This design was run with modified .lib files in place of the original ASAP7 PDK's. Gate delays, capacitances and power were changed (see the excerpt below), so these are not the results of the original ASAP7. The PDK's .lef, .gds and wire RC files are unchanged.

==> src/rtl/key_expand_if.sv <==
`default_nettype none
// ============================================================================
// Module   : key_expand_if
// Purpose  : Handshake and subWord bus between the AES-128 key expansion
//            sequencer and its environment (key source, round-key consumer,
//            and the shared external subWord unit).
// Signals  : start/key      - expansion request and cipher key
//            busy/done      - sequencer status, done is a one-cycle pulse
//            rk_valid/ready - round-key handshake
//            rk_data/round  - current round key and its index 0..10
//            sw_in/sw_out   - subWord operand and result
// Modports : slave  - the sequencer
//            master - the environment around it
// Revision : 1.0 - initial release
// ============================================================================
interface key_expand_if;
    logic         start;
    logic [127:0] key;
    logic         busy;
    logic         rk_valid;
    logic         rk_ready;
    logic [127:0] rk_data;
    logic [3:0]   rk_round;
    logic         done;
    logic [31:0]  sw_in;
    logic [31:0]  sw_out;

    modport slave (
        input  start, key, rk_ready, sw_out,
        output busy, rk_valid, rk_data, rk_round, done, sw_in
    );

    modport master (
        output start, key, rk_ready, sw_out,
        input  busy, rk_valid, rk_data, rk_round, done, sw_in
    );
endinterface
`default_nettype wire

==> src/rtl/key_expand_ctrl.sv <==
`default_nettype none
// ============================================================================
// Module   : key_expand_ctrl
// Purpose  : AES-128 key expansion sequencer. Presents round keys 0..10 one
//            per rk_valid/rk_ready handshake, time-sharing one external
//            subWord unit (4 S-boxes) per round.
// Ports    : clk    - clock, rising edge
//            rst_n  - asynchronous active-low reset
//            bus    - key_expand_if.slave (start/key in, busy/done status,
//                     round-key handshake, subWord operand/result)
// Params   : SW_REG - subWord result latency, 0 (combinational) or 1
//            (registered externally, adds a SUB cycle per round)
// Revision : 1.0 - initial release
// ============================================================================
module key_expand_ctrl #(
    parameter int SW_REG = 0
) (
    input  wire logic      clk,
    input  wire logic      rst_n,
    key_expand_if.slave    bus
);

    typedef enum logic [1:0] {
        S_IDLE    = 2'd0,
        S_PRESENT = 2'd1,
        S_SUB     = 2'd2
    } state_t;

    localparam logic [3:0] C_LAST_ROUND = 4'd10;

    state_t       state_q;
    logic [127:0] rk_data_q;
    logic [3:0]   rk_round_q;
    logic [7:0]   rcon_q;
    logic         rk_valid_q;
    logic         busy_q;
    logic         done_q;

    logic [31:0]  t_d;
    logic [31:0]  w0_d, w1_d, w2_d, w3_d;
    logic [127:0] rk_data_d;
    logic [7:0]   rcon_d;

    // The subWord operand always tracks the key register, so in SUB the
    // externally registered result belongs to the key still held here.
    assign bus.sw_in = {rk_data_q[23:0], rk_data_q[31:24]};

    // Next round key: one S-box word, then a running XOR chain.
    always_comb begin
        t_d       = bus.sw_out ^ {rcon_q, 24'h0};
        w0_d      = rk_data_q[127:96] ^ t_d;
        w1_d      = rk_data_q[95:64]  ^ w0_d;
        w2_d      = rk_data_q[63:32]  ^ w1_d;
        w3_d      = rk_data_q[31:0]   ^ w2_d;
        rk_data_d = {w0_d, w1_d, w2_d, w3_d};
        rcon_d    = {rcon_q[6:0], 1'b0} ^ (rcon_q[7] ? 8'h1B : 8'h00);
    end

    always_ff @(posedge clk or negedge rst_n) begin
        if (!rst_n) begin
            state_q    <= S_IDLE;
            rk_data_q  <= 128'h0;
            rk_round_q <= 4'd0;
            rcon_q     <= 8'h01;
            rk_valid_q <= 1'b0;
            busy_q     <= 1'b0;
            done_q     <= 1'b0;
        end else begin
            done_q <= 1'b0;
            case (state_q)
                S_IDLE: begin
                    if (bus.start) begin
                        rk_data_q  <= bus.key;
                        rk_round_q <= 4'd0;
                        rcon_q     <= 8'h01;
                        rk_valid_q <= 1'b1;
                        busy_q     <= 1'b1;
                        state_q    <= S_PRESENT;
                    end
                end
                S_PRESENT: begin
                    // rk_valid is always high here, so rk_ready alone marks
                    // the handshake.
                    if (bus.rk_ready) begin
                        if (rk_round_q == C_LAST_ROUND) begin
                            rk_valid_q <= 1'b0;
                            busy_q     <= 1'b0;
                            done_q     <= 1'b1;
                            state_q    <= S_IDLE;
                        end else if (SW_REG == 0) begin
                            rk_data_q  <= rk_data_d;
                            rk_round_q <= rk_round_q + 4'd1;
                            rcon_q     <= rcon_d;
                        end else begin
                            rk_valid_q <= 1'b0;
                            state_q    <= S_SUB;
                        end
                    end
                end
                S_SUB: begin
                    rk_data_q  <= rk_data_d;
                    rk_round_q <= rk_round_q + 4'd1;
                    rcon_q     <= rcon_d;
                    rk_valid_q <= 1'b1;
                    state_q    <= S_PRESENT;
                end
                default: begin
                    rk_valid_q <= 1'b0;
                    busy_q     <= 1'b0;
                    state_q    <= S_IDLE;
                end
            endcase
        end
    end

    assign bus.busy     = busy_q;
    assign bus.rk_valid = rk_valid_q;
    assign bus.rk_data  = rk_data_q;
    assign bus.rk_round = rk_round_q;
    assign bus.done     = done_q;

endmodule
`default_nettype wire

==> src/flat_wrapper.sv <==
// flat-port wrapper written by rule: the top's interface ports become plain ports
module key_expand_ctrl_flat 
#(
    parameter int SW_REG = 0
)
  (clk, rst_n, bus_start, bus_key, bus_rk_ready, bus_sw_out, bus_busy, bus_rk_valid, bus_rk_data, bus_rk_round, bus_done, bus_sw_in);
  key_expand_if bus_i ();
  input  wire logic clk;
  input  wire logic rst_n;
  input wire logic [$bits(bus_i.start)-1:0] bus_start;
  input wire logic [$bits(bus_i.key)-1:0] bus_key;
  input wire logic [$bits(bus_i.rk_ready)-1:0] bus_rk_ready;
  input wire logic [$bits(bus_i.sw_out)-1:0] bus_sw_out;
  output wire logic [$bits(bus_i.busy)-1:0] bus_busy;
  output wire logic [$bits(bus_i.rk_valid)-1:0] bus_rk_valid;
  output wire logic [$bits(bus_i.rk_data)-1:0] bus_rk_data;
  output wire logic [$bits(bus_i.rk_round)-1:0] bus_rk_round;
  output wire logic [$bits(bus_i.done)-1:0] bus_done;
  output wire logic [$bits(bus_i.sw_in)-1:0] bus_sw_in;
  assign bus_i.start = bus_start;
  assign bus_i.key = bus_key;
  assign bus_i.rk_ready = bus_rk_ready;
  assign bus_i.sw_out = bus_sw_out;
  assign bus_busy = bus_i.busy;
  assign bus_rk_valid = bus_i.rk_valid;
  assign bus_rk_data = bus_i.rk_data;
  assign bus_rk_round = bus_i.rk_round;
  assign bus_done = bus_i.done;
  assign bus_sw_in = bus_i.sw_in;
  key_expand_ctrl #(.SW_REG(SW_REG)) u_core (.clk(clk), .rst_n(rst_n), .bus(bus_i));
endmodule
==> config.mk <==
export PLATFORM = asap7
export DESIGN_NAME = key_expand_ctrl_flat
export DESIGN_NICKNAME = d
export VERILOG_FILES = /design/src/rtl/key_expand_if.sv /design/src/rtl/key_expand_ctrl.sv /design/src/flat_wrapper.sv
export SDC_FILE = /design/constraint.sdc
export NUM_CORES = 1
export LEC_CHECK = 0
export BC_NLDM_LIB_FILES = /design/modified/asap7sc7p5t_AO_RVT_FF_nldm_211120.lib /design/modified/asap7sc7p5t_INVBUF_RVT_FF_nldm_220122.lib /design/modified/asap7sc7p5t_OA_RVT_FF_nldm_211120.lib /design/modified/asap7sc7p5t_SIMPLE_RVT_FF_nldm_211120.lib /design/modified/asap7sc7p5t_SEQ_RVT_FF_nldm_220123.lib
export BUFFER_PORTS_ARGS = -buffer_cell BUFx2_ASAP7_75t_R
export CORE_AREA = 2 2 19.9 20.1
export CORNER = BC
export CTS_BUF_LIST = BUFx8_ASAP7_75t_R
export DETAILED_ROUTE_END_ITERATION = 8
export DIE_AREA = 0 0 21.9 22.1
export MAX_ROUTING_LAYER = M5
export PLACE_DENSITY = 0.71
export SLEW_MARGIN = 20
export SYNTH_ARGS = -nofsm -noshare
export SYNTH_HDL_FRONTEND = slang
export SYNTH_SLANG_ARGS = --single-unit
==> constraint.sdc <==
# times in ps, capacitances in fF
create_clock -name clk -period 230 [get_ports clk]
set_input_delay 11.5 -clock clk [delete_from_list [all_inputs] [get_ports clk]]
set_output_delay 11.5 -clock clk [all_outputs]
set_load 1 [all_outputs]
==> asap7_excerpts/config.mk <==
# Excerpt of asap7/config.mk
# The design's config.mk overrides what is set with ?=.
export DONT_USE_CELLS          = *x1p*_ASAP7* *xp*_ASAP7*
export DONT_USE_CELLS          += SDF* ICG*
export PLACE_DENSITY ?= 0.60
export MIN_ROUTING_LAYER       ?= M2
export MIN_CLK_ROUTING_LAYER   ?= M4
export MAX_ROUTING_LAYER       ?= M7
==> asap7_excerpts/tech.lef <==
# Excerpt of asap7/lef/asap7_tech_1x_201209.lef
LAYER M2
  TYPE ROUTING ;
  DIRECTION HORIZONTAL ;
  WIDTH 0.018 ;
  PITCH 0.045 0.036 ;
END M2
LAYER M3
  TYPE ROUTING ;
  DIRECTION VERTICAL ;
  PITCH 0.036 ;
  WIDTH 0.018 ;
END M3
LAYER M4
  TYPE ROUTING ;
  DIRECTION HORIZONTAL ;
  PITCH 0.048 ;
  WIDTH 0.024 ;
END M4
LAYER M5
  TYPE ROUTING ;
  DIRECTION VERTICAL ;
  PITCH 0.048 ;
  WIDTH 0.024 ;
END M5
LAYER M6
  TYPE ROUTING ;
  DIRECTION HORIZONTAL ;
  PITCH 0.064 ;
  WIDTH 0.032 ;
END M6
LAYER M7
  TYPE ROUTING ;
  DIRECTION VERTICAL ;
  PITCH 0.064 ;
  WIDTH 0.032 ;
  TYPE ROUTING ;
  DIRECTION VERTICAL ;
END M7
# Excerpt of asap7/lef/asap7sc7p5t_28_R_1x_220121a.lef
SITE asap7sc7p5t
  CLASS CORE ;
  SIZE 0.054 BY 0.270 ;
END asap7sc7p5t
==> asap7_excerpts/setRC.tcl <==
# Excerpt of asap7/setRC.tcl
# kohm/um and fF/um, for estimates until the routed wires are extracted.
set_layer_rc -layer M2 -resistance 4.62311E-02 -capacitance 1.84542E-01
set_layer_rc -layer M3 -resistance 3.63251E-02 -capacitance 1.53955E-01
set_layer_rc -layer M4 -resistance 2.03083E-02 -capacitance 1.89434E-01
set_layer_rc -layer M5 -resistance 1.93005E-02 -capacitance 1.71593E-01
set_layer_rc -layer M6 -resistance 1.18619E-02 -capacitance 1.76146E-01
set_layer_rc -layer M7 -resistance 1.25311E-02 -capacitance 1.47030E-01
set_wire_rc -signal -resistance 3.23151E-02 -capacitance 1.73323E-01
set_wire_rc -clock -resistance 5.13971E-02 -capacitance 1.44549E-01
==> asap7_excerpts/modified/cells.lib <==
/* modified .lib: these are not the original PDK's values */
/* Excerpt of the modified library that the flow read. It holds, for a selection of cell families,
   the type with the most total area after synthesis of run 1. Some cells of the worst setup path
   after synthesis of run 1 are included. Delay tables are given for some arcs of that path, cut to
   the rows and columns near its slews and loads. Of an arc's conditions, only those that set its
   delay on the path are kept. The other tables are samples, cut to their first index points. All
   files have the units and conditions of the first. Everything else is left out. */
/* /design/modified/asap7sc7p5t_AO_RVT_FF_nldm_211120.lib (modified) */
library (asap7sc7p5t_AO_RVT_FF_nldm_211120) {
  delay_model : table_lookup;
  capacitive_load_unit (1,ff);
  leakage_power_unit : "1pW";
  time_unit : "1ps";
  voltage_unit : "1V";
  nom_voltage : 0.77;
  lu_table_template (delay_template_7x7_x1) {
    variable_1 : input_net_transition;
    variable_2 : total_output_net_capacitance;
  }
  power_lut_template (power_template_7x7_x1) {
    variable_1 : input_transition_time;
    variable_2 : total_output_net_capacitance;
  }
  cell (AO221x1_ASAP7_75t_R) {
    area : 0.1458;
    leakage_power () {
      value : 149.834;
    }
    pin (Y) {
      direction : output;
      function : "(A1 * A2) + (B1 * B2) + (C)";
      timing () {
        related_pin : "A2";
        timing_sense : positive_unate;
        timing_type : combinational;
        when : "(A1 * !B1 * !B2 * !C)";
        cell_rise (delay_template_7x7_x1) {
          index_1 ("10, 20");
          index_2 ("0.72, 1.44");
          values ( \
            "15.3134, 17.21", \
            "16.7481, 18.6384" \
          );
        }
      }
      internal_power () {
        related_pin : "C";
        when : "(!A1 * !A2 * !B1 * !B2)";
        rise_power (power_template_7x7_x1) {
          index_1 ("5, 10, 20");
          index_2 ("0.72, 1.44");
          values ( \
            "0.141215, 0.146872", \
            "0.137072, 0.142465", \
            "0.132759, 0.135166" \
          );
        }
      }
    }
    pin (A1) {
      direction : input;
      capacitance : 0.59257;
    }
    pin (A2) {
      direction : input;
      capacitance : 0.55394;
    }
    pin (B1) {
      direction : input;
      capacitance : 0.644592;
    }
    pin (B2) {
      direction : input;
      capacitance : 0.607472;
    }
    pin (C) {
      direction : input;
      capacitance : 0.603886;
    }
  }
}
/* /design/modified/asap7sc7p5t_INVBUF_RVT_FF_nldm_220122.lib (modified) */
library (asap7sc7p5t_INVBUF_RVT_FF_nldm_211120) {
  lu_table_template (delay_template_7x7_x1) {
    variable_1 : input_net_transition;
    variable_2 : total_output_net_capacitance;
  }
  cell (BUFx2_ASAP7_75t_R) {
    area : 0.0729;
    leakage_power () {
      value : 217.447;
    }
    pin (Y) {
      direction : output;
      function : "A";
    }
    pin (A) {
      direction : input;
      capacitance : 0.588583;
    }
  }
  cell (BUFx6f_ASAP7_75t_R) {
    area : 0.1458;
    pin (Y) {
      direction : output;
      function : "A";
      timing () {
        related_pin : "A";
        timing_sense : positive_unate;
        timing_type : combinational;
        cell_rise (delay_template_7x7_x1) {
          index_1 ("10, 20");
          index_2 ("5.76, 11.52");
          values ( \
            "10.2562, 12.3237", \
            "12.0701, 14.1465" \
          );
        }
      }
    }
    pin (A) {
      direction : input;
      capacitance : 1.35982;
    }
  }
  cell (INVx1_ASAP7_75t_R) {
    area : 0.04374;
    leakage_power () {
      value : 44.6842;
    }
    pin (Y) {
      direction : output;
      function : "!A";
    }
    pin (A) {
      direction : input;
      capacitance : 0.581159;
    }
  }
  cell (INVx3_ASAP7_75t_R) {
    area : 0.0729;
    pin (Y) {
      direction : output;
      function : "!A";
      timing () {
        related_pin : "A";
        timing_sense : negative_unate;
        timing_type : combinational;
        cell_fall (delay_template_7x7_x1) {
          index_1 ("10, 20, 40, 80");
          index_2 ("2.88, 5.76");
          values ( \
            "3.68992, 5.1294", \
            "4.69511, 6.59456", \
            "5.91466, 8.4718", \
            "7.39638, 10.8204" \
          );
        }
      }
    }
    pin (A) {
      direction : input;
      capacitance : 1.66553;
    }
  }
}
/* /design/modified/asap7sc7p5t_OA_RVT_FF_nldm_211120.lib (modified) */
library (asap7sc7p5t_OA_RVT_FF_nldm_211120) {
  lu_table_template (delay_template_7x7_x1) {
    variable_1 : input_net_transition;
    variable_2 : total_output_net_capacitance;
  }
  cell (OAI21x1_ASAP7_75t_R) {
    area : 0.11664;
    leakage_power () {
      value : 150.182;
    }
    pin (Y) {
      direction : output;
      function : "(!A1 * !A2) + (!B)";
      timing () {
        related_pin : "A1";
        timing_sense : negative_unate;
        timing_type : combinational;
        cell_rise (delay_template_7x7_x1) {
          index_1 ("5, 10, 20");
          index_2 ("0.72, 1.44");
          values ( \
            "7.6241, 9.54004", \
            "9.12952, 11.0154", \
            "11.6419, 13.9745" \
          );
        }
      }
    }
    pin (A1) {
      direction : input;
      capacitance : 1.06572;
    }
    pin (A2) {
      direction : input;
      capacitance : 0.927871;
    }
    pin (B) {
      direction : input;
      capacitance : 1.18585;
    }
  }
}
/* /design/modified/asap7sc7p5t_SIMPLE_RVT_FF_nldm_211120.lib (modified) */
library (asap7sc7p5t_SIMPLE_RVT_FF_nldm_250407) {
  lu_table_template (delay_template_7x7) {
    variable_1 : input_net_transition;
    variable_2 : total_output_net_capacitance;
  }
  power_lut_template (power_template_7x7) {
    variable_1 : input_transition_time;
    variable_2 : total_output_net_capacitance;
  }
  cell (AND2x2_ASAP7_75t_R) {
    area : 0.08748;
    pin (Y) {
      direction : output;
      function : "(A * B)";
      timing () {
        related_pin : "B";
        timing_sense : positive_unate;
        timing_type : combinational;
        cell_rise (delay_template_7x7) {
          index_1 ("5, 10, 20");
          index_2 ("1.44, 2.88, 5.76");
          values ( \
            "9.60472, 11.2622, 14.1122", \
            "10.5649, 12.2152, 15.074", \
            "12.3248, 13.9743, 16.8466" \
          );
        }
      }
    }
    pin (A) {
      direction : input;
      capacitance : 0.63339;
    }
    pin (B) {
      direction : input;
      capacitance : 0.646252;
    }
  }
  cell (AND3x1_ASAP7_75t_R) {
    area : 0.08748;
    cell_leakage_power : 86.4063;
    leakage_power () {
      value : 86.4063;
    }
    pin (Y) {
      direction : output;
      function : "(A * B * C)";
    }
    pin (A) {
      direction : input;
      capacitance : 0.731721;
    }
    pin (B) {
      direction : input;
      capacitance : 0.685941;
    }
    pin (C) {
      direction : input;
      capacitance : 0.722867;
    }
  }
  cell (NAND2x1_ASAP7_75t_R) {
    area : 0.08748;
    cell_leakage_power : 136.553;
    leakage_power () {
      value : 136.553;
    }
    pin (Y) {
      direction : output;
      function : "(!A) + (!B)";
      timing () {
        related_pin : "B";
        timing_sense : negative_unate;
        timing_type : combinational;
        cell_rise (delay_template_7x7) {
          index_1 ("5, 10");
          index_2 ("1.44, 2.88, 5.76, 11.52");
          values ( \
            "4.90413, 7.24355, 11.7779, 20.7326", \
            "5.85067, 8.19522, 12.7614, 21.7447" \
          );
        }
      }
    }
    pin (A) {
      direction : input;
      capacitance : 1.28399;
    }
    pin (B) {
      direction : input;
      capacitance : 1.28585;
    }
  }
  cell (NOR2x1_ASAP7_75t_R) {
    area : 0.08748;
    cell_leakage_power : 100.003;
    leakage_power () {
      value : 100.003;
    }
    pin (Y) {
      direction : output;
      function : "(!A * !B)";
      timing () {
        related_pin : "A";
        timing_sense : negative_unate;
        timing_type : combinational;
        cell_rise (delay_template_7x7) {
          index_1 ("5, 10, 20");
          index_2 ("0.72, 1.44");
          values ( \
            "5.90341, 7.54702", \
            "6.96379, 8.65986", \
            "8.3299, 10.3521" \
          );
        }
      }
    }
    pin (A) {
      direction : input;
      capacitance : 1.26375;
    }
    pin (B) {
      direction : input;
      capacitance : 1.28086;
    }
  }
  cell (OR3x1_ASAP7_75t_R) {
    area : 0.08748;
    cell_leakage_power : 144.157;
    leakage_power () {
      value : 144.157;
    }
    pin (Y) {
      direction : output;
      function : "(A) + (B) + (C)";
    }
    pin (A) {
      direction : input;
      capacitance : 0.640621;
    }
    pin (B) {
      direction : input;
      capacitance : 0.600923;
    }
    pin (C) {
      direction : input;
      capacitance : 0.633343;
    }
  }
  cell (OR4x1_ASAP7_75t_R) {
    area : 0.10206;
    pin (Y) {
      direction : output;
      function : "(A) + (B) + (C) + (D)";
      timing () {
        related_pin : "B";
        timing_sense : positive_unate;
        timing_type : combinational;
        cell_fall (delay_template_7x7) {
          index_1 ("5, 10");
          index_2 ("0.72, 1.44, 2.88");
          values ( \
            "21.1264, 23.6923, 27.8769", \
            "21.9704, 24.5296, 28.7134" \
          );
        }
      }
    }
    pin (A) {
      direction : input;
      capacitance : 0.643791;
    }
    pin (B) {
      direction : input;
      capacitance : 0.601372;
    }
    pin (C) {
      direction : input;
      capacitance : 0.600087;
    }
    pin (D) {
      direction : input;
      capacitance : 0.617834;
    }
  }
  cell (TIEHIx1_ASAP7_75t_R) {
    area : 0.04374;
    cell_leakage_power : 2.00644;
    leakage_power () {
      value : 2.00644;
    }
    pin (H) {
      direction : output;
      function : "1";
    }
  }
  cell (XNOR2x2_ASAP7_75t_R) {
    area : 0.16038;
    cell_leakage_power : 433.766;
    leakage_power () {
      value : 433.766;
    }
    pin (Y) {
      direction : output;
      function : "(A * B) + (!A * !B)";
      timing () {
        related_pin : "A";
        timing_sense : non_unate;
        timing_type : combinational;
        cell_rise (delay_template_7x7) {
          index_1 ("5, 10, 20");
          index_2 ("1.44, 2.88, 5.76");
          values ( \
            "11.1971, 12.4215, 14.6197", \
            "11.821, 13.0483, 15.2443", \
            "12.913, 14.1387, 16.3404" \
          );
        }
      }
      internal_power () {
        related_pin : "B";
        rise_power (power_template_7x7) {
          index_1 ("5, 10");
          index_2 ("1.44, 2.88");
          values ( \
            "1.51189, 1.53575", \
            "1.49744, 1.51988" \
          );
        }
      }
    }
    pin (A) {
      direction : input;
      capacitance : 1.01731;
    }
    pin (B) {
      direction : input;
      capacitance : 0.95348;
    }
  }
}
/* /design/modified/asap7sc7p5t_SEQ_RVT_FF_nldm_220123.lib (modified) */
library (asap7sc7p5t_SEQ_RVT_FF_nldm_220123) {
  lu_table_template (delay_template_7x7) {
    variable_1 : input_net_transition;
    variable_2 : total_output_net_capacitance;
  }
  power_lut_template (passive_power_template_7x1) {
    variable_1 : input_transition_time;
  }
  cell (DFFASRHQNx1_ASAP7_75t_R) {
    area : 0.37908;
    leakage_power () {
      value : 360.368;
    }
    pin (QN) {
      direction : output;
      function : "IQN";
      timing () {
        related_pin : "CLK";
        timing_sense : non_unate;
        timing_type : rising_edge;
        cell_rise (delay_template_7x7) {
          index_1 ("5, 10");
          index_2 ("2.88, 5.76");
          values ( \
            "42.601, 51.5047", \
            "44.0067, 52.9086" \
          );
        }
      }
    }
    pin (CLK) {
      direction : input;
      capacitance : 0.477994;
      internal_power () {
        when : "(!D * !RESETN * !SETN * !QN)";
        rise_power (passive_power_template_7x1) {
          index_1 ("5, 10");
          values ( \
            "0.538545, 0.530753" \
          );
        }
      }
    }
    pin (D) {
      direction : input;
      capacitance : 0.592258;
    }
    pin (RESETN) {
      direction : input;
      capacitance : 0.762764;
    }
    pin (SETN) {
      direction : input;
      capacitance : 1.10624;
    }
    ff (IQN,IQNN) {
      clear : "!SETN";
      clocked_on : "CLK";
      next_state : "!D";
      preset : "!RESETN";
    }
  }
}
(results with the modified .lib)
* The excerpt's cells in the synthesized netlist of run 1
** Cells by type
- DFFASRHQNx1 :: count 142, total area 53.829 um^2
- XNOR2x2 :: count 108, total area 17.321 um^2
- AO221x1 :: count 57, total area 8.311 um^2
- OAI21x1 :: count 64, total area 7.465 um^2
- BUFx2 :: count 86, total area 6.269 um^2
- INVx1 :: count 133, total area 5.817 um^2
- NOR2x1 :: count 42, total area 3.674 um^2
- AND3x1 :: count 35, total area 3.062 um^2
- AND2x2 :: count 28, total area 2.449 um^2
- NAND2x1 :: count 27, total area 2.362 um^2
- BUFx6f :: count 10, total area 1.458 um^2
- OR3x1 :: count 9, total area 0.787 um^2
- OR4x1 :: count 1, total area 0.102 um^2
- INVx3 :: count 1, total area 0.073 um^2
- TIEHIx1 :: count 1, total area 0.044 um^2
- other types (12) :: count 259, total area 28.985 um^2
- all cells :: count 1003, total area 142.009 um^2

* Slew, load and delay along the worst setup path after synthesis of run 1
OpenSTA, ideal clock, no wires.
** Launch
- Path type :: register to register
- Clock arrival at the launching flip-flop :: 0.0 ps
** Arcs
- DFFASRHQNx1 :: arc CLK->QN, edges rise->rise, slew at the input 0.0 ps, output load 4.57 fF, cell delay 46.4 ps
- INVx3 :: arc A->Y, edges rise->fall, slew at the input 34.1 ps, output load 2.96 fF, cell delay 5.6 ps
- OR4x1 :: arc B->Y, edges fall->fall, slew at the input 7.0 ps, output load 1.36 fF, cell delay 23.7 ps
- BUFx6f :: arc A->Y, edges fall->fall, slew at the input 11.9 ps, output load 8.74 fF, cell delay 12.1 ps
- NAND2x1 :: arc B->Y, edges fall->rise, slew at the input 7.7 ps, output load 3.13 fF, cell delay 8.2 ps
- BUFx6f :: arc A->Y, edges rise->rise, slew at the input 14.3 ps, output load 6.27 fF, cell delay 11.2 ps
- AND2x2 :: arc B->Y, edges rise->rise, slew at the input 6.9 ps, output load 4.17 fF, cell delay 12.9 ps
- BUFx3 :: arc A->Y, edges rise->rise, slew at the input 10.8 ps, output load 5.51 fF, cell delay 12.5 ps
- AO221x1 :: arc A2->Y, edges rise->rise, slew at the input 10.1 ps, output load 0.59 fF, cell delay 15.0 ps
** At the end point
- Data arrival time :: 147.6 ps
- Required time :: 216.5 ps
- Setup slack :: 68.9 ps

(results with the modified .lib)
==> results of run 1 <==
[per-stage QoR]
stage	power [mW]	cells	utilization (%)	worst slack [ps]	instance area [um^2]
2_1_floorplan	7.78	1144	-	68.9	148
6_report	9.72	1784	60.1	-52.5	191
3_5_place_dp	8.74	1519	53.4	39.1	170
4_1_cts	9.70	1783	60.1	27.2	191
5_1_grt	9.98	1784	60.1	17.4	191
3_3_place_gp	8.70	1519	53.4	41.1	170
[repair_timing]
| item | 4_1_cts | 5_1_grt |
|---|---|---|
| hold buffers | 232 | 1 |
| setup buffers | 0 | 0 |
| endpoints found under the hold margin | 120 | 1 |
| endpoints found under the setup margin | 0 | 10 |
[kinds of logic (layout without fill, tap and decap cells)]
group                     count (synthesis)  in the layout  synth area share [%]
other                                     1            142                0.0308
xor gates and xnor gates                108            108                  12.2
AOI/OAI and AO/OA                       364            364                  30.5
buffers and inverters                   245            753                  10.6
and+or+nand+nor                         143            143                  8.82
DFF                                     142            142                  37.9
[placed cells by master (no fill, tap or decap), drive strengths merged]
cell type	Yosys	final
AND2	28	28
AND3	35	35
AO21	77	77
AO22	1	1
AO221	57	57
AO32	39	39
AOI21	4	4
BUF	110	605
DFFASRHQN	142	142
INV	135	148
NAND2	27	27
NOR2	42	42
OA21	33	33
OA211	25	25
OA22	40	40
OAI21	64	64
OAI22	24	24
OR2	1	1
OR3	9	9
OR4	1	1
TIEHI	1	142
XNOR2	108	108
[per-layer routing]
metal | up-vias | global-route usage [%]
M1 | 4596 | -
M2 | 6848 | 23.9
M3 | 1155 | 20.4
M4 | 247 | 4.25
M5 | 0 | 4.40
M6 | 0 | -
M7 | - | -
[tightest hold or removal path, stage by stage]
cell,delay [ps]
BUFx2,8
AO221x1,13
OA21x2,15
[power groups by stage]
stage | logic [mW] | clock network [mW] | registers, mW
after floorplan | 4.64 | 0 | 3.14
after global placement | 5.50 | 0 | 3.20
after detailed placement | 5.54 | 0 | 3.21
after CTS | 5.73 | 0.789 | 3.18
after global routing | 5.95 | 0.816 | 3.21
final | 5.75 | 0.787 | 3.18
[final cells by class]
type | instances | share of cell area, %
sequential | 142 | 28.2
tap | 132 | 2.02
multi-input combinational | 615 | 38.3
clock inverter | 13 | 0.596
timing repair buffer | 586 | 22.8
clock buffer | 19 | 1.74
inverter | 135 | 3.12
tie | 142 | 3.25
[cell usage after synthesis (24+ instances only)]
cell type	count	area, um^2
DFFASRHQNx1	142	53.8
NOR2x1	42	3.67
OA22x2	40	5.83
AO21x1	77	6.74
OAI21x1	64	7.46
BUFx2	86	6.27
NAND2x1	27	2.36
AO221x1	57	8.31
OA211x2	25	2.92
INVx1	133	5.82
AND2x2	28	2.45
XNOR2x2	108	17.3
AO32x1	39	4.55
AND3x1	35	3.06
OA21x2	33	3.37
OAI22x1	24	3.50
[path summary, 6_finish.rpt]
kind	startpoint	end
max	u_core.bus.busy	u_core.bus.rk_data[72]
min	bus_key[18]	u_core.bus.rk_data[18]
max reg2reg	u_core.bus.busy	u_core.bus.rk_data[72]
min reg2reg	u_core.rcon_q[1]	u_core.rcon_q[2]
max in group asynchronous	rst_n	u_core.bus.rk_data[12]
min in group asynchronous	rst_n	u_core.bus.rk_data[88]
[sequential cells by signal, indices dropped and copies added (netlist names)]
name,count
u_core.bus.rk_data,128
u_core.bus.rk_round,4
u_core.bus.busy,1
u_core.rcon_q,8
u_core.bus.done,1
==> metrics.md, run 1 <==
| Metric | Value |
|---|---|
| # H-tree levels | `4` |
| M3 wire length | `2010 um` |
| Cell area after synthesis | `142 um^2` |
| Hpwl dp | `3180 um` |
| Io pins | `331` |
| Via-to-Cell Ratio | `7.20` |
| Ys flop type | `DFFASRHQNx1` |
| Die Y-Extent | `22.1 um` |
| CP Data Required Time | `261 ps` |
| Storage element area | `53.8 um^2` |
| Std-Cell Rows | `66` |
| Worst R2R Path Depth | `5` |
| Clk pin slew, worst setup/hold paths | `10 ps` |
| R2R Setup Slk | `-53 ps` |
| Status | `finished with violations` |
| Post-route setup TNS | `-603 ps` |
| Gpl congestion | `0.634` |
| GRT Residual Overflow | `0` |
| Routed Antenna Nets | `0` |
| Final setup fails | `25` |
| Switching part of the total | `31.7%` |
| Critical path class | `flip-flop to flip-flop` |
| DRC | `0` |
| Final slew viol count | `0` |
| Worst setup SP type | `flip-flop` |
| Clock Tree Buf Depth | `2` |
| Initial DRC Count | `420` |
| Rel. slew slack | `5.27%` |
| Crit path max-delay family | `compound AO/OA/AOI/OAI gates` |
| CTS tree | `built` |
| CP Max Fanout | `120` |
| WHS Path Cells | `3` |
| WL M2 | `1530 um` |
| Layout cell share with drive strength beyond 1 | `51.8%` |
| Final worst setup slack | `-52.5 ps` |
| Sequential area share after synthesis | `37.9%` |
| First drt pass iteration count | `4` |
| RSZ-0062 raised after global routing | `false` |
| Drt total wl | `4480 um` |
| Critical-path top delay cell | `OA211x2` |
| Int Pwr | `6.64 mW` |
| Initial Util | `44.7%` |
| Vias in the first global route | `11.6k` |
| Arr. time, crit path | `314 ps` |
| Final worst-path cycle share | `123%` |
| Die ar. | `484 um^2` |
| Crit end category | `flip-flop` |
| Worst-Skew Late Latency | `36 ps` |
| Async S/R FF share, synth | `100%` |
| Top sig layer | `M5` |
| Clk sinks | `142` |
| M4 routed WL | `627 um` |
| Largest net degree at the start of global routing | `121` |
| Final Hold Viols | `0` |
| Critical Path Stages | `5` |
| Chip Width | `21.9 um` |
| Peak VDD IR | `10600 uV` |
| Total CTS buffers | `17` |
| #FFs+latches synth | `142` |
| Final Net Count | `1803` |
| Global-route wire length before repair | `6600 um` |
| Failing checks | `negative setup slack` |
| Max-cap violations | `0` |
| Syn. warnings | `1` |
| Achievable frequency | `3.54 GHz` |
| Port bufs | `330` |
| Post-cts gate resize count | `0` |
| Final antenna diode count | `0` |
| Slew @ Worst Pin | `303 ps` |
| Pwr/cell area | `50900 nW/um^2` |
| Fin Clk Skew | `3.63 ps` |
| Vias | `12.8k` |
| Leakage | `216 nW` |
| Gr usage total | `14.0%` |
| Syn-to-layout area delta | `34.5%` |
| Max stage delay on crit path | `83 ps` |
| CP cell instances | `INVx2 > BUFx6f > OA211x2 > AO221x1 > BUFx2` |
| FILL cells | `1602` |
| Seq pwr share | `32.8%` |
| Root buf cell | `BUFx8` |
| Mapped Avg Cell Area | `0.142 um^2` |
| Footprint of the multi-input gates | `73.1 um^2` |
| Worst path buffer plus inverter count | `3` |
| Distinct cells, synth | `27` |
| HP Class | `input pin to flip-flop` |
| Clk pwr share | `8.1%` |
| Logic gate share of total power | `59.1%` |
| Total core area | `318 um^2` |
| WL per Instance | `2.51 um` |
| Syn Inst Count | `1003` |
| Worst hold slack | `1.23 ps` |
| Sw power | `3.08 mW` |
| Fin crit period | `283 ps` |
Power figures use the tool's default switching activity.
==> run 2: changes to the inputs <==
--- a/config.mk
+++ b/config.mk
@@ -7,13 +7,13 @@
 export LEC_CHECK = 0
 export BC_NLDM_LIB_FILES = /design/modified/asap7sc7p5t_AO_RVT_FF_nldm_211120.lib /design/modified/asap7sc7p5t_INVBUF_RVT_FF_nldm_220122.lib /design/modified/asap7sc7p5t_OA_RVT_FF_nldm_211120.lib /design/modified/asap7sc7p5t_SIMPLE_RVT_FF_nldm_211120.lib /design/modified/asap7sc7p5t_SEQ_RVT_FF_nldm_220123.lib
 export BUFFER_PORTS_ARGS = -buffer_cell BUFx2_ASAP7_75t_R
-export CORE_AREA = 2 2 19.9 20.1
+export CORE_AREA = 2 2 19.4 19.6
 export CORNER = BC
-export CTS_BUF_LIST = BUFx8_ASAP7_75t_R
+export CTS_BUF_LIST = BUFx4_ASAP7_75t_R BUFx8_ASAP7_75t_R
 export DETAILED_ROUTE_END_ITERATION = 8
-export DIE_AREA = 0 0 21.9 22.1
+export DIE_AREA = 0 0 21.4 21.6
 export MAX_ROUTING_LAYER = M5
-export PLACE_DENSITY = 0.71
+export PLACE_DENSITY = 0.74
 export SLEW_MARGIN = 20
 export SYNTH_ARGS = -nofsm -noshare
 export SYNTH_HDL_FRONTEND = slang
(results with the modified .lib)
==> metrics.md, run 2 (synthesis gave the netlist of run 1 again) <==
| Metric | Value |
|---|---|
| # H-tree levels | `4` |
| DRC | `0` |
| Die Y-Extent | `21.6 um` |
| Post-cts gate resize count | `0` |
| Largest net degree at the start of global routing | `121` |
| CP Data Required Time | `266 ps` |
| Final setup fails | `0` |
| Achievable frequency | `4.37 GHz` |
| Arr. time, crit path | `265 ps` |
| Commonest non-fill, non-tap cells in the layout | `BUFx2 (677), DFFASRHQNx1 (142), TIEHIx1 (142)` |
| First drt pass iteration count | `4` |
| M3 wire length | `2150 um` |
| CP Max Fanout | `120` |
| Post-route setup TNS | `0 ps` |
| Vias | `13.5k` |
| Final Power | `9.98 mW` |
| Vias in the first global route | `12.3k` |
| M4 routed WL | `636 um` |
| Max-cap violations | `0` |
| Total CTS buffers | `17` |
| Worst-Skew Late Latency | `41 ps` |
| Final core occ | `66.4%` |
| HP Class | `input pin to flip-flop` |
| Final worst-path cycle share | `99.6%` |
| Initial DRC Count | `398` |
| CTS tree | `built` |
| Final Hold Viols | `0` |
| Top sig layer | `M5` |
| Gr usage total | `15.1%` |
| Peak VDD IR | `11800 uV` |
| Worst setup SP type | `flip-flop` |
| Max FFs per register | `128` |
| GRT Residual Overflow | `0` |
| Via-to-Cell Ratio | `7.16` |
| WL M2 | `1500 um` |
| WL per Instance | `2.43 um` |
| Status | `complete, no violations` |
| Syn-to-layout area delta | `40.0%` |
| Drt total wl | `4600 um` |
| Routed Antenna Nets | `0` |
| Clock Tree Buf Depth | `2` |
| Die ar. | `462 um^2` |
| Pwr/cell area | `50200 nW/um^2` |
| Total core area | `300 um^2` |
| Layout Cells excl Fill | `1892` |
| Fin Clk Skew | `3.38 ps` |
| Crit end category | `flip-flop` |
| Final slew viol count | `0` |
| Std-Cell Rows | `64` |
| Final Net Count | `1915` |
| Commonest non-fill, non-tap cell in the layout | `BUFx2` |
| Port bufs | `330` |
| Global-route wire length before repair | `6780 um` |
| Clk sinks | `142` |
| Layout cell share with drive strength beyond 1 | `54.9%` |
| Clk pin slew, worst setup/hold paths | `10 ps` |
| Rel. slew slack | `44.2%` |
| Critical path class | `flip-flop to flip-flop` |
| Fin crit period | `229 ps` |
| RSZ-0062 raised after global routing | `false` |
| Initial Util | `47.4%` |
| Root buf cell | `BUFx4` |
| Gpl congestion | `0.639` |
| Slew @ Worst Pin | `178 ps` |
| Leakage | `227 nW` |
| Chip Width | `21.4 um` |
| Dpl cells | `1513` |
| Hpwl dp | `3140 um` |
| Io pins | `331` |
| Final antenna diode count | `0` |
==> run 2: critical path, stage by stage (launching register included) <==
cell and delay [ps]:
DFFASRHQNx1 51, INVx2 6, BUFx6f 21, OA211x2 68
AO221x1 17, BUFx2 9
==> run 2: layout make-up <==
class,instances,area (um^2)
clock inverter,15,1.47
sequential,142,53.8
multi-input combinational,615,73.1
clock buffer,17,2.90
tie,142,6.21
tap,128,3.73
inverter,135,5.96
fill,1465,101
timing repair buffer,698,51.5
==> run 2: repair_timing <==
item / CTS / global route
hold buffers: 310 / 37
hold endpoints to repair: 163 / 35
setup buffers: 0 / 0
==> run 2: worst paths after layout <==
kind / slack (ps) / depth (start not counted) / from / to
setup / recovery: 0.9 / 5 / u_core.bus.busy / u_core.bus.rk_data[69]
hold / removal: 3 / 4 / bus_key[2] / u_core.bus.rk_data[2]
setup reg to reg: 0.9 / 5 / u_core.bus.busy / u_core.bus.rk_data[69]
hold reg to reg: 38 / 1 / u_core.bus.rk_round[3] / u_core.bus.rk_round[3]
max in group asynchronous: 191 / 5 / rst_n / u_core.bus.rk_data[112]
min in group asynchronous: 4 / 5 / rst_n / u_core.rcon_q[0]
==> run 2: per-layer routing <==
layer / vias to the layer above / global-route usage [%]
M1: 4820 / -
M2: 7250 / 24.9
M3: 1230 / 22.9
M4: 247 / 4.50
M5: 0 / 4.39
M6: 0 / -
M7: - / -
==> run 2: power by group <==
group	switching, mW	total [mW]	internal, mW
Sequential	0.466	3.19	2.73
Clock	0.386	0.740	0.354
Combinational	2.33	6.05	3.72
Total	3.18	9.98	6.80
==> run 2: metrics by stage <==
stage / instance area, um^2 / setup WS (ps) / hold slack (ps)
after detailed placement: 169 / 33.4 / 21.8
final: 199 / 0.912 / 2.69
after floorplan: 148 / 68.9 / -12.2
after global routing: 199 / 11.8 / 0.378
after CTS: 196 / 20.2 / -13.5
after global placement: 169 / 33.5 / 21.6
==> run 3: changes to the inputs <==
--- a/config.mk
+++ b/config.mk
@@ -6,14 +6,15 @@
 export NUM_CORES = 1
 export LEC_CHECK = 0
 export BC_NLDM_LIB_FILES = /design/modified/asap7sc7p5t_AO_RVT_FF_nldm_211120.lib /design/modified/asap7sc7p5t_INVBUF_RVT_FF_nldm_220122.lib /design/modified/asap7sc7p5t_OA_RVT_FF_nldm_211120.lib /design/modified/asap7sc7p5t_SIMPLE_RVT_FF_nldm_211120.lib /design/modified/asap7sc7p5t_SEQ_RVT_FF_nldm_220123.lib
-export BUFFER_PORTS_ARGS = -buffer_cell BUFx2_ASAP7_75t_R
 export CORE_AREA = 2 2 19.4 19.6
 export CORNER = BC
 export CTS_BUF_LIST = BUFx4_ASAP7_75t_R BUFx8_ASAP7_75t_R
+export CTS_CLUSTER_DIAMETER = 30
 export DETAILED_ROUTE_END_ITERATION = 8
 export DIE_AREA = 0 0 21.4 21.6
+export DONT_BUFFER_PORTS = 1
 export MAX_ROUTING_LAYER = M5
-export PLACE_DENSITY = 0.74
+export PLACE_DENSITY = 0.75
 export SLEW_MARGIN = 20
 export SYNTH_ARGS = -nofsm -noshare
 export SYNTH_HDL_FRONTEND = slang
(results with the modified .lib)
==> metrics.md, run 3 (synthesis gave the netlist of run 1 again) <==
| Metric | Value |
|---|---|
| Fin Clk Skew | `4.07 ps` |
| Total core area | `300 um^2` |
| Final setup fails | `1` |
| Via-to-Cell Ratio | `7.70` |
| Setup Buffers After CTS | `0` |
| WL per Instance | `2.77 um` |
| Vias | `12.9k` |
| Rel. slew slack | `14.9%` |
| CP Data Required Time | `258 ps` |
| Arr. time, crit path | `258 ps` |
| FILL cells | `1289` |
| Final Hold Viols | `0` |
| Post-route cell area | `183 um^2` |
| Worst path buffer plus inverter count | `3` |
| Routed Antenna Nets | `0` |
| GRT Residual Overflow | `0` |
| Clock Tree Buf Depth | `2` |
| Hpwl dp | `2920 um` |
| Final worst-path cycle share | `100%` |
| Fin crit period | `230 ps` |
| Global-route wire length before repair | `6080 um` |
| Crit end category | `flip-flop` |
| Placed Area | `145 um^2` |
| Die ar. | `462 um^2` |
| Slew @ Worst Pin | `272 ps` |
| Max-cap violations | `0` |
| Final worst setup slack | `-0.388 ps` |
| Clk pin slew, worst setup/hold paths | `10 ps` |
| Failing checks | `negative setup slack` |
| First drt pass iteration count | `7` |
| Peak VDD IR | `12000 uV` |
| DRC | `0` |
| Initial Util | `47.4%` |
| Final antenna diode count | `0` |
| Worst-Skew Late Latency | `42 ps` |
| Final slew viol count | `0` |
| CTS tree | `built` |
| Std-Cell Rows | `64` |
| Commonest non-fill, non-tap cells in the layout | `BUFx2 (463), DFFASRHQNx1 (142), TIEHIx1 (142)` |
| Gpl congestion | `0.655` |
| Total CTS buffers | `17` |
| Largest net degree at the start of global routing | `75` |
| Io pins | `331` |
| Top sig layer | `M5` |
| Status | `finished with violations` |
| Layout cell share with drive strength beyond 1 | `48.8%` |
| M3 wire length | `2170 um` |
| Crit path max-delay family | `simple AND/OR/NAND/NOR gates` |
| Syn-to-layout area delta | `29.0%` |
| Max stage delay on crit path | `50 ps` |
| WL M2 | `1330 um` |
| Vias in the first global route | `10.3k` |
| Achievable frequency | `4.34 GHz` |
| Post-route setup TNS | `-0.388 ps` |
| M4 routed WL | `803 um` |
| Gr usage total | `13.7%` |
| Critical path class | `flip-flop to flip-flop` |
| Chip Width | `21.4 um` |
| Max FFs per register | `128` |
| Leakage | `206 nW` |
| Min-delay src | `bus_key[24]` |
| Initial DRC Count | `453` |
| Pwr/cell area | `53700 nW/um^2` |
| CP Max Fanout | `34` |
| Clk sinks | `142` |
| Die Y-Extent | `21.6 um` |
| Port bufs | `0` |
| CP startpoint | `u_core.bus.rk_round[0]` |
| Root buf cell | `BUFx4` |
| # H-tree levels | `4` |
| Critical-path top delay cell | `DFFASRHQNx1` |
| Commonest non-fill, non-tap cell in the layout | `BUFx2` |
| HP Class | `input pin to flip-flop` |
| Drt total wl | `4650 um` |
| Reg2reg start | `u_core.bus.rk_round[0]` |
| CP cell instances | `INVx3 > OR4x2 > NAND2x1 > BUFx3 > OA211x2 > AO221x1 > BUFx2` |
| Final Net Count | `1701` |
| RSZ-0062 raised after global routing | `false` |
| Worst setup SP type | `flip-flop` |
-- run 3: area by class of cell --
type                    count  area (um^2)  share of cell area (%)
well taps                 128         3.73                    2.04
tie cells                 142         6.21                    3.39
repair buffers            484         36.0                    19.7
multi-input cells         615         73.1                    39.9
inverters                 135         5.96                    3.26
clock inverters            14         1.20                   0.653
clock buffers              18         3.08                    1.68
flip-flops and latches    142         53.8                    29.4
-- run 3: worst paths after layout --
kind,to,slack [ps],depth (start not counted)
min in group asynchronous,u_core.bus.rk_data[82],5,4
worst min register to register,u_core.rcon_q[6],37,1
worst max-delay path,u_core.bus.rk_data[67],-0.4,7
max in group asynchronous,u_core.bus.rk_data[35],135,5
worst min-delay path,u_core.bus.rk_data[24],2,3
worst max register to register,u_core.bus.rk_data[67],-0.4,7
-- run 3: metrics by stage --
step / util [%] / worst slack [ps] / instances / hold slack [ps] / power (mW)
6_report: 61.2 / -0.388 / 1678 / 1.57 / 9.83
5_1_grt: 61.2 / 0.114 / 1678 / -0.565 / 10.1
4_1_cts: 55.8 / 19.4 / 1459 / -23.5 / 9.47
3_5_place_dp: 48.4 / 29.5 / 1182 / 6.05 / 8.08
2_1_floorplan: - / 68.9 / 1144 / -12.2 / 7.78
3_3_place_gp: 48.4 / 31.9 / 1182 / 5.83 / 8.02
-- run 3: timing repair --
item                                   4_1_cts  5_1_grt
setup endpoints to repair                    0        0
hold buffers                               245      219
endpoints found under the hold margin      276      128
-- run 3: per-layer routing --
layer  vias up  global-route usage, %
M1        4392                      -
M2        6758                   21.6
M3        1450                   20.1
M4         322                   5.66
M5           0                   4.37
M6           0                      -
M7           -                      -
-- run 3: worst min-delay path, cell delays in order --
cell	delay (ps)
BUFx2	8
OA22x2	16
OA22x2	17
-- run 3: power breakdown --
part	switching [mW]	leakage (nW)	internal (mW)
clock network	0.392	7.87	0.369
logic	2.31	166	3.55
registers	0.472	31.9	2.73
